### src/rtl/calendar_date_counter.sv
// Calendar date source: day tick, validated load and multi-day fast-forward.
// Gregorian or Symmetry454 month lengths selected by cal_select.
module calendar_date_counter #(
  parameter bit          cal_select = 1'b0,
  parameter logic [10:0] RESET_YEAR = 11'd2018
) (
  input  logic        clk,
  input  logic        reset_n,
  input  logic        day_tick,
  input  logic        load,
  input  logic [5:0]  ld_day,
  input  logic [3:0]  ld_month,
  input  logic [10:0] ld_year,
  input  logic        adv_req,
  input  logic [8:0]  adv_count,
  output logic [5:0]  dayOfMonth,
  output logic [3:0]  month,
  output logic [10:0] year,
  output logic        date_upd,
  output logic        year_wrap,
  output logic        load_err,
  output logic        busy
);

  typedef enum logic {IDLE, ADVANCE} state_t;

  state_t     state;
  logic [8:0] rem;

  function automatic logic [5:0] mlen(
    input logic [3:0] m,
    input logic       leap
  );
    logic [5:0] l;
    l = 6'd31;
    if (cal_select) begin
      if (m == 4'd2 || m == 4'd5 ||
          m == 4'd8 || m == 4'd11)
        l = 6'd35;
      else
        l = 6'd28;
    end else begin
      case (m)
        4'd2:    l = leap ? 6'd29 : 6'd28;
        4'd4,
        4'd6,
        4'd9,
        4'd11:   l = 6'd30;
        default: l = 6'd31;
      endcase
    end
    return l;
  endfunction

  logic [5:0]  cur_len;
  logic        last_day;
  logic        last_mon;
  logic [5:0]  nxt_day;
  logic [3:0]  nxt_mon;
  logic [10:0] nxt_yr;
  logic        nxt_wrap;
  logic [5:0]  ld_len;
  logic        ld_ok;
  logic [8:0]  rem_sat;
  logic [8:0]  rem_nxt;

  always_comb begin
    cur_len  = mlen(month, year[1:0] == 2'b00);
    last_day = dayOfMonth >= cur_len;
    last_mon = month == 4'd12;
    nxt_day  = last_day ? 6'd1 : dayOfMonth + 6'd1;
    nxt_mon  = month;
    if (last_day)
      nxt_mon = last_mon ? 4'd1 : month + 4'd1;
    // 2047 + 1 wraps to 0 in the 11-bit add
    nxt_yr   = (last_day && last_mon) ? year + 11'd1 : year;
    nxt_wrap = last_day && last_mon && year == 11'd2047;
    ld_len   = mlen(ld_month, ld_year[1:0] == 2'b00);
    ld_ok    = ld_month >= 4'd1 && ld_month <= 4'd12 &&
               ld_day >= 6'd1 && ld_day <= ld_len;
    // a tick during fast-forward extends the run instead of being dropped
    rem_sat  = (day_tick && rem != 9'h1FF) ? rem + 9'd1 : rem;
    rem_nxt  = rem_sat - 9'd1;
  end

  always_ff @(posedge clk or negedge reset_n) begin
    if (!reset_n) begin
      state      <= IDLE;
      rem        <= 9'd0;
      dayOfMonth <= 6'd1;
      month      <= 4'd1;
      year       <= RESET_YEAR;
      date_upd   <= 1'b0;
      year_wrap  <= 1'b0;
      load_err   <= 1'b0;
      busy       <= 1'b0;
    end else begin
      date_upd  <= 1'b0;
      year_wrap <= 1'b0;
      load_err  <= 1'b0;
      unique case (state)
        IDLE: begin
          if (load) begin
            if (ld_ok) begin
              dayOfMonth <= ld_day;
              month      <= ld_month;
              year       <= ld_year;
              date_upd   <= 1'b1;
            end else begin
              load_err <= 1'b1;
            end
          end else if (day_tick) begin
            dayOfMonth <= nxt_day;
            month      <= nxt_mon;
            year       <= nxt_yr;
            year_wrap  <= nxt_wrap;
            date_upd   <= 1'b1;
          end else if (adv_req && adv_count != 9'd0) begin
            rem   <= adv_count;
            state <= ADVANCE;
            busy  <= 1'b1;
          end
        end
        ADVANCE: begin
          dayOfMonth <= nxt_day;
          month      <= nxt_mon;
          year       <= nxt_yr;
          year_wrap  <= nxt_wrap;
          date_upd   <= 1'b1;
          load_err   <= load;
          rem        <= rem_nxt;
          if (rem_nxt == 9'd0) begin
            state <= IDLE;
            busy  <= 1'b0;
          end
        end
        default: begin
          state <= IDLE;
          busy  <= 1'b0;
        end
      endcase
    end
  end

endmodule

### config.mk
export PLATFORM = ihp-sg13g2
export DESIGN_NAME = calendar_date_counter
export DESIGN_NICKNAME = d
export VERILOG_FILES = /design/src/rtl/calendar_date_counter.sv
export SDC_FILE = /design/constraint.sdc
export NUM_CORES = 1
export LEC_CHECK = 0
export BUFFER_PORTS_ARGS = -buffer_cell sg13g2_buf_1
export CAP_MARGIN = 20
export CORE_MARGIN = 22
export CORE_UTILIZATION = 50
export DETAILED_ROUTE_END_ITERATION = 8
export GPL_ROUTABILITY_DRIVEN = 1
export PLACE_DENSITY = 0.78
export SETUP_SLACK_MARGIN = 0.1
export SYNTH_ARGS = -nofsm -noshare
export SYNTH_HDL_FRONTEND = slang
export SYNTH_SLANG_ARGS = --single-unit
### constraint.sdc
create_clock -name clk -period 1.2 [get_ports clk]
set_clock_uncertainty 0.05 [all_clocks]
set_input_delay 0.06 -clock clk [delete_from_list [all_inputs] [get_ports clk]]
set_output_delay 0.06 -clock clk [all_outputs]
set_load 0.01 [all_outputs]
==> results of run 1 <==
==> synth_stat cells <==
library cell   n  area (sq um)
a221oi_1      11         159.7
nor3_2         1         16.33
mux2_1         8         145.2
dfrbpq_1      35          1715
or4_1          1         14.52
nor2_1        27         196.0
a21oi_1       11         99.79
nand4_1       10         108.9
buf_4          3         43.55
xor2_1         3         43.55
and2_1         5         45.36
nor2b_2        1         12.70
buf_2          1         9.072
nor4_1        10         108.9
or3_1          2         25.40
a21oi_2        1         14.52
nand2b_1      12         108.9
nor3_1        14         127.0
xnor2_1        4         58.06
o21ai_1       38         344.7
and4_1         2         29.03
inv_4          1         10.89
nand2_2        1         10.89
buf_8          3         70.76
and3_1         2         25.40
nor2b_1        7         63.50
nand2_1       22         159.7
inv_1         20         108.9
buf_1          6         43.55
nand3_1       11         99.79
or2_1          4         36.29
nand2b_2       1         14.52
a21o_1         6         76.20
a22oi_1       18         195.3
==> worst max-delay path: stages (launching register included) <==
cell and delay, ns:
dfrbpq_2 0.19, nor2b_1 0.07, a221oi_1 0.15, nand2b_2 0.15
buf_1 0.10, buf_8 0.09, a21oi_2 0.06, buf_8 0.09
a221oi_1 0.13, a21oi_1 0.06
==> worst max-delay path by stage <==
| stage | slack, ns | from | end | cells past startpoint |
|---|---|---|---|---|
| after global placement | -0.06 | dayOfMonth[5] | dayOfMonth[3] | 8 |
| after floorplan | 0.01 | month[3] | year[0] | 8 |
| final | -0.07 | year[1] | dayOfMonth[0] | 9 |
| after global routing | -0.17 | month[2] | year[2] | 8 |
| after detailed placement | -0.09 | month[1] | year[9] | 7 |
| after CTS | -0.05 | year[1] | year[10] | 7 |
==> cells by family (layout without fill, tap and decap cells) <==
kind of cell / Yosys count / after routing
AOI/OAI and AO/OA: 85 / 85
xor gates and xnor gates: 7 / 7
buffers and inverters: 34 / 202
DFF: 35 / 35
muxes: 8 / 8
and+or+nand+nor: 133 / 133
==> per-stage QoR <==
stage	hold WS, ns	utilization (%)
detailed placement	0.2187	63.88
global placement	0.2156	63.88
global route	0.007178	69.54
finish	0.02012	69.54
floorplan	0.09461	-
CTS	0.01066	68.72
==> layout make-up <==
class,count,area (sq um)
sequential,35,1731
fill,432,2560
inverter,21,121.6
clock buffer,11,145.2
timing repair buffer,165,1390
multi-input combinational,233,2429
clock inverter,5,27.22
==> routing by layer <==
metal	global-route usage (%)	up-vias	share of wire [%]
Metal1	-	1456	-
Metal5	0	-	0.30
Metal2	21.61	1327	51
Metal4	0.3683	3	5.8
Metal3	12.17	100	43
==> report_power, final <==
part | switching [mW] | internal (mW) | total (mW)
clock | 0.288 | 0.306 | 0.594
combinational | 1.28 | 1.14 | 2.42
sequential | 0.238 | 2.24 | 2.48
total | 1.81 | 3.68 | 5.49
==> sequential cells by signal, indices dropped and copies added, names as in the netlist, 4 cells and up <==
register / cells
dayOfMonth: 6
rem: 9
month: 4
year: 11
==> layout by cell type, fill, tap and decap left out, types with 4 or more instances in the layout <==
| cell | netlist | final |
|---|---|---|
| buf_1 | 6 | 135 |
| o21ai_1 | 38 | 38 |
| dfrbpq_1 | 35 | 26 |
| nor2_1 | 27 | 25 |
| inv_1 | 20 | 24 |
| buf_2 | 1 | 21 |
| nand2_1 | 22 | 20 |
| a22oi_1 | 18 | 18 |
| nand2b_1 | 12 | 12 |
| nand3_1 | 11 | 11 |
| a221oi_1 | 11 | 11 |
| buf_4 | 3 | 11 |
| nand4_1 | 10 | 10 |
| nor3_1 | 14 | 9 |
| a21oi_1 | 11 | 9 |
| dfrbpq_2 | 0 | 9 |
| nor4_1 | 10 | 8 |
| mux2_1 | 8 | 8 |
| buf_8 | 3 | 8 |
| a21o_1 | 6 | 6 |
| nor3_2 | 1 | 6 |
| nor2b_1 | 7 | 6 |
| and2_1 | 5 | 4 |
| or2_1 | 4 | 4 |
| xnor2_1 | 4 | 4 |
==> what timing repair did <==
action                                  4_1_cts  5_1_grt
hold endpoints to repair                      1        0
setup buffers                                11        6
endpoints found under the setup margin       24       24
hold buffers                                  1        0
gates resized for setup                      19        9
pin swaps                                    26       16
==> impl_metrics.ini, run 1 <==
[drt]
dr.pass1.iters = 4
wl_metal3_mm = 4.780
drt-initial-drc-count = 146
remaining_drc_errors = 0
viasPerCell = 6.140
post_drt_wl_per_cell_um = 23.79
drt-total-wl_mm = 11.18
metal2_length_mm = 5.720
routed-wl-metal4_um = 647
vias = 2886
ant_nets = 0

[sta]
rsz0062_at_grt = true
min_period_ns = 1.270
period_share_pct = 105.8
drv_fanout = 0
worst_slack_ns = -0.07008
setup_viol = 20
max_slew_margin_pct = 90.33
tightest_slew_ns = 0.2424
setup_tns_ns = -0.8742
max_freq_mhz = 787.4
drv_slew = 0
hold_violations = 0

[floorplan]
io-pin-count = 60
dieArea_sq_um = 18820
core_sq_um = 8404
rows = 24
start_util_pct = 51.66
die_x_um = 137.2
taps = 0
die-height_um = 137.2

[worst_hold_path]
hp-class = primary input to register
min_to = year[10]
hold_start = ld_year[10]
min_path_cells = 4

[setup_path]
worstRegToRegCells = 9
timing.rr.end = dayOfMonth[0]
crit_required_ns = 1.25
crit_arrival_ns = 1.32
r2r_slack_ns = -0.07
start_kind = register
worstSetupPathType = register to register
path_max_fanout = 6
r2r_start = year[1]
cp-end-kind = register

[finish]
drive_gt1_share_pct = 15.11
diodes = 0
fin_cells = 470
nNetsFinal = 500
syn2layout_area_growth_pct = 34.60
fin_area_sq_um = 5844

[power]
total_leakage_power_nw = 190.8
fin_total_pwr_mw = 5.493
ir_worst_vdd_mv = 8.769
power_density_nw_per_um2 = 939.8

[global_route]
grt_pass1_vias = 2896
track_usage_pct = 8.225
grt_pass1_wl_mm = 17.93
antenna_found_initial = 0
overflow = 0
grt_max_degree = 9

[placement]
post-dp-hpwl_mm = 8.807
dp.cells = 436
pre_cts_slack_ns = -0.09198
place.gp.congestion = 0.5326
place_area_sq_um = 5369
portBuffers = 59

[logic_synthesis]
synth-warning-count = 1
synth_area_sq_um = 4342
synth_cell_types = 34
yosys-mux-area-fraction_pct = 3.344
synth_xor_area_share_pct = 2.341
yosys.area_share.simple_pct = 27.71
synth_compound_area_share_pct = 20.51
ys_seq_elements = 35
ys_seq_area_share_pct = 39.50
syn_avg_cell_area_sq_um = 14.38
synth_comb_area_leader = simple AND/OR/NAND/NOR gates
syn_nets = 337
synthCells = 302

[clock_tree]
ctsHtreeMaxLevel = 3
clkLatencyLatePin_ns = 0.23
clockBufferDepth = 2
clock_sinks = 35
clk_pin_slew_ns = 0.04
cts_buffers = 9
cts_root_buffer = buf_4
tritoncts = built

[outcome]
status = finished with violations
violations = negative setup slack

[flow_run]
drv_cap = 0
Note: power is estimated with default switching activity, not from simulation.
==> run 2, diff against run 1 <==
Settings changed: SETUP_SLACK_MARGIN 0.1 to 0.02.
==> impl_metrics.ini, run 2 (synthesized netlist as in run 1, its figures left out) <==
[placement]
pre_cts_slack_ns = -0.1434
post-dp-hpwl_mm = 8.898
place_area_sq_um = 5325
portBuffers = 59
place.gp.congestion = 0.5396

[global_route]
grt_max_degree = 9
track_usage_pct = 8.219
overflow = 0
grt.busiest_layer = Metal2
grt_pass1_wl_mm = 17.82
antenna_found_initial = 0
grt_use_metal3_pct = 12.01
grtUsagemetal4_pct = 0.09821
grt_pass1_vias = 2806
grtUsagemetal2_pct = 22.07

[drt]
drt-initial-drc-count = 192
wl_metal3_mm = 4.828
post_drt_wl_per_cell_um = 24.64
ant_nets = 0
drt-total-wl_mm = 11.53
metal2_length_mm = 5.979
dr.pass1.iters = 4
remaining_drc_errors = 0
viasPerCell = 6.280
routed-wl-metal4_um = 717
vias = 2939

[finish]
drive_gt1_share_pct = 14.96
final_cell_mix = 139 x buf_1, 38 x o21ai_1, 29 x dfrbpq_1
regMostFlops = year
fillers = 427
syn2layout_area_growth_pct = 33.77
final_common_cell = buf_1
diodes = 0
nNetsFinal = 498
fin_area_sq_um = 5808
largest_reg_flops = 11
largest_registers = year: 11 flops, rem: 9 flops, dayOfMonth: 6 flops
seqCellArea_sq_um = 1725
multiInputGateArea_sq_um = 2466

[floorplan]
core_sq_um = 8404
rows = 24
taps = 0
dieArea_sq_um = 18820
start_util_pct = 51.66
io-pin-count = 60
die-height_um = 137.2
die_x_um = 137.2

[setup_path]
cpPeakStageDelay_ns = 0.21
crit_chain = nand2b_1, o21ai_1, and2_2, buf_8, buf_2, nand4_1, o21ai_1, a22oi_1
slowest_stage = dfrbpq_2
worstSetupPathType = register to register
crit_arrival_ns = 1.40
start_kind = register
crit_path_frequent_cell = o21ai_1
crit_required_ns = 1.25
cp-end-kind = register
path_max_fanout = 6
r2r_slack_ns = -0.14

[outcome]
violations = negative setup slack
status = finished with violations

[clock_tree]
tritoncts = built
ctsHtreeMaxLevel = 3
clk_pin_slew_ns = 0.04
cts_root_buffer = buf_4
cts_buffers = 9
clockBufferDepth = 2
clock_sinks = 35
holdBufCountCts = 0
clkLatencyLatePin_ns = 0.23

[flow_run]
drv_cap = 0

[sta]
max_freq_mhz = 744.7
period_share_pct = 111.9
setup_viol = 20
rsz0062_at_grt = true
max_slew_margin_pct = 88.87
hold_violations = 0
drv_fanout = 0
min_period_ns = 1.343
worst_slack_ns = -0.1428
tightest_slew_ns = 0.2791
drv_slew = 0

[worst_hold_path]
hp-class = primary input to register

[power]
power_density_nw_per_um2 = 935.1
ir_worst_vdd_mv = 11.82
total_leakage_power_nw = 192.5
run 2: changes by cell type in the layout (fill, tap and decap cells not counted), sizes merged:
cell / delta
dlygate4sd3: -1
buf: -1
run 2: path summary, 6_finish.rpt:
kind | start | end | cells past startpoint
setup / recovery | month[2] | year[8] | 8
setup reg to reg | month[2] | year[8] | 8
hold / removal | ld_year[2] | year[2] | 3
min in group asynchronous | reset_n | month[3] | 1
hold reg to reg | busy | busy | 2
max in group asynchronous | reset_n | date_upd | 2
run 2: worst max-delay path, delay by kind of cell, from the launching register on:
kind	cells	cell delay [ns]
buffers and inverters	2	0.15
AOI/OAI and AO/OA	3	0.39
and+or+nand+nor	3	0.42
DFF	1	0.21
run 2: timing repair:
item	CTS	global route
gates resized for setup	16	18
pin swaps	24	29
setup buffers	14	5
endpoints found under the setup margin	20	26
gates cloned	0	0
run 2: metal layers:
layer,vias to the layer above,part of all wire (%)
Metal1,1460,-
Metal3,120,42
Metal5,-,0.061
Metal2,1355,52
Metal4,4,6.2
run 2: per-stage QoR:
step	utilization [%]	total power, mW	hold slack (ns)	setup TNS (ns)	std cells
after floorplan	-	3.686	0.09461	0	302
after global placement	63.36	4.490	0.2198	-0.3428	434
after detailed placement	63.36	4.572	0.2337	-1.306	434
after CTS	67.62	5.302	0.002655	-0.1629	463
after global routing	69.11	5.740	0.005607	-2.295	468
final	69.11	5.431	0.01712	-1.047	468
run 2: power by group:
group          switching, mW  internal, mW
Sequential             0.237          2.23
Clock                  0.295         0.306
Combinational           1.31          1.05
run 2: area by class of cell:
cell class              count  area share, %
clock buffers              11          2.499
clock inverters             5         0.4686
inverters                  21          2.156
multi-input cells         233          42.46
flip-flops and latches     35          29.71
repair buffers            163          22.71
==> run 3, diff against run 2 <==
Settings changed: SETUP_SLACK_MARGIN 0.02 to 0.5.
==> impl_metrics.ini, run 3 (synthesized netlist as in run 1, its figures left out) <==
[sta]
setup_tns_ns = -1.996
min_period_ns = 1.363
max_slew_margin_pct = 89.67
drv_slew = 0
worst_slack_ns = -0.1632
max_freq_mhz = 733.5
rsz0062_at_grt = true
setup_viol = 21
drv_fanout = 0
whs_ns = 0.01061
tightest_slew_ns = 0.2591
hold_violations = 0
period_share_pct = 113.6

[flow_run]
drv_cap = 0

[drt]
post_drt_wl_per_cell_um = 28.90
wl_metal3_mm = 5.594
drt-total-wl_mm = 14.54
routed-wl-metal4_mm = 1.602
vias = 3353
remaining_drc_errors = 0
drt-initial-drc-count = 387
ant_nets = 0
dr.pass1.iters = 5
viasPerCell = 6.666
metal2_length_mm = 7.342

[global_route]
track_usage_pct = 9.117
grt_pass1_wl_mm = 19.56
overflow = 0
antenna_found_initial = 0
grt_pass1_vias = 2972
grt_max_degree = 9

[power]
power_density_nw_per_um2 = 982.8
ir_worst_vdd_mv = 10.98
total_leakage_power_nw = 168.3

[clock_tree]
clockBufferDepth = 2
clkLatencyLatePin_ns = 0.24
clock_sinks = 35
tritoncts = built
cts_root_buffer = buf_4
ctsHtreeMaxLevel = 3
clk_pin_slew_ns = 0.04
cts_buffers = 9

[floorplan]
die-height_um = 137.2
dieArea_sq_um = 18820
taps = 0
io-pin-count = 60
die_x_um = 137.2
rows = 24
start_util_pct = 51.66
core_sq_um = 8404

[placement]
place.gp.congestion = 0.5320
portBuffers = 59
dp.cells = 437
post-dp-hpwl_mm = 8.695

[setup_path]
critPathTopFamily = compound AO/OA/AOI/OAI gates
path_max_fanout = 6
crit_chain = nor2b_1, a221oi_1, nand2b_2, buf_8, nand3_1, o21ai_1, a22oi_1
start_kind = register
crit_buf_inv = 1
crit_arrival_ns = 1.42
crit_cells = 7
r2r_start = month[2]
timing.rr.end = month[0]
crit_end = month[0]
cp-end-kind = register
worstRegToRegCells = 7
slowest_stage = dfrbpq_2
r2r_slack_ns = -0.16
crit_start = month[2]
crit_required_ns = 1.26
cpPeakStageDelay_ns = 0.22
worstSetupPathType = register to register

[outcome]
status = finished with violations
violations = negative setup slack

[finish]
fillers = 293
regMostFlops = year
final_cell_mix = 108 x buf_1, 47 x buf_2, 40 x buf_8
largest_reg_flops = 11
largest_registers = year: 11 flops, rem: 9 flops, dayOfMonth: 6 flops
diodes = 0
fin_cells = 503
final_common_cell = buf_1
syn2layout_area_growth_pct = 58.63
drive_gt1_share_pct = 33.40
nNetsFinal = 533

[worst_hold_path]
hp-class = primary input to register
## run 3: cell types whose count changed in the layout (fill, tap and decap cells not counted), sizes merged
cell / delta
buf: +34
dlygate4sd3: +1
## run 3: final cells by class
type / count / area (sq um) / area share, %
multi-input cells: 233 / 2509 / 36.43
repair buffers: 198 / 2275 / 33.03
flip-flops and latches: 35 / 1758 / 25.53
inverters: 21 / 172.4 / 2.503
clock buffers: 11 / 145.2 / 2.107
clock inverters: 5 / 27.22 / 0.3952
## run 3: worst register-to-register path, delay by kind of cell, from the launching register on
family | cells | stage delay [ns]
AND/OR/NAND/NOR | 3 | 0.40
flip-flops | 1 | 0.22
buffers and inverters | 1 | 0.10
AO/OA/AOI/OAI | 3 | 0.47
## run 3: stage by stage
stage               utilization, %  area, sq um  setup slack, ns  total power, mW
CTS                          74.74         6281         -0.04751            5.900
global route                 81.95         6887          -0.2168            7.041
global placement             64.31         5405         -0.04540            4.518
floorplan                        -         4483          0.01190            3.755
finish                       81.95         6887          -0.1632            6.769
detailed placement           64.31         5405          -0.1104            4.592
## run 3: layer usage
layer / share of wire (%) / track usage (%)
Metal2: 51 / 24.70
Metal3: 38 / 12.32
Metal4: 11 / 1.228
Metal5: 0 / 0
## run 3: what timing repair did
item	4_1_cts	5_1_grt
hold buffers	0	1
setup buffers	27	22
pin swaps	48	36
hold endpoints to repair	0	1
setup endpoints to repair	53	57
gates resized for setup	99	65
cloned	0	0
## run 3: how the worst min path moves through the flow
stage,start,endpoint,slack (ns),depth (start not counted)
finish,ld_year[10],year[10],0.01,4
global route,ld_year[1],year[1],0.005,4
CTS,ld_year[2],year[2],0.003,3
detailed placement,year[10],year_wrap,0.22,1
global placement,year[10],year_wrap,0.22,1
floorplan,load,load_err,0.09,2
## run 3: power by group
part / switching, mW / internal, mW
logic: 1.62 / 1.94
registers: 0.311 / 2.29
clock network: 0.310 / 0.306
total: 2.24 / 4.53
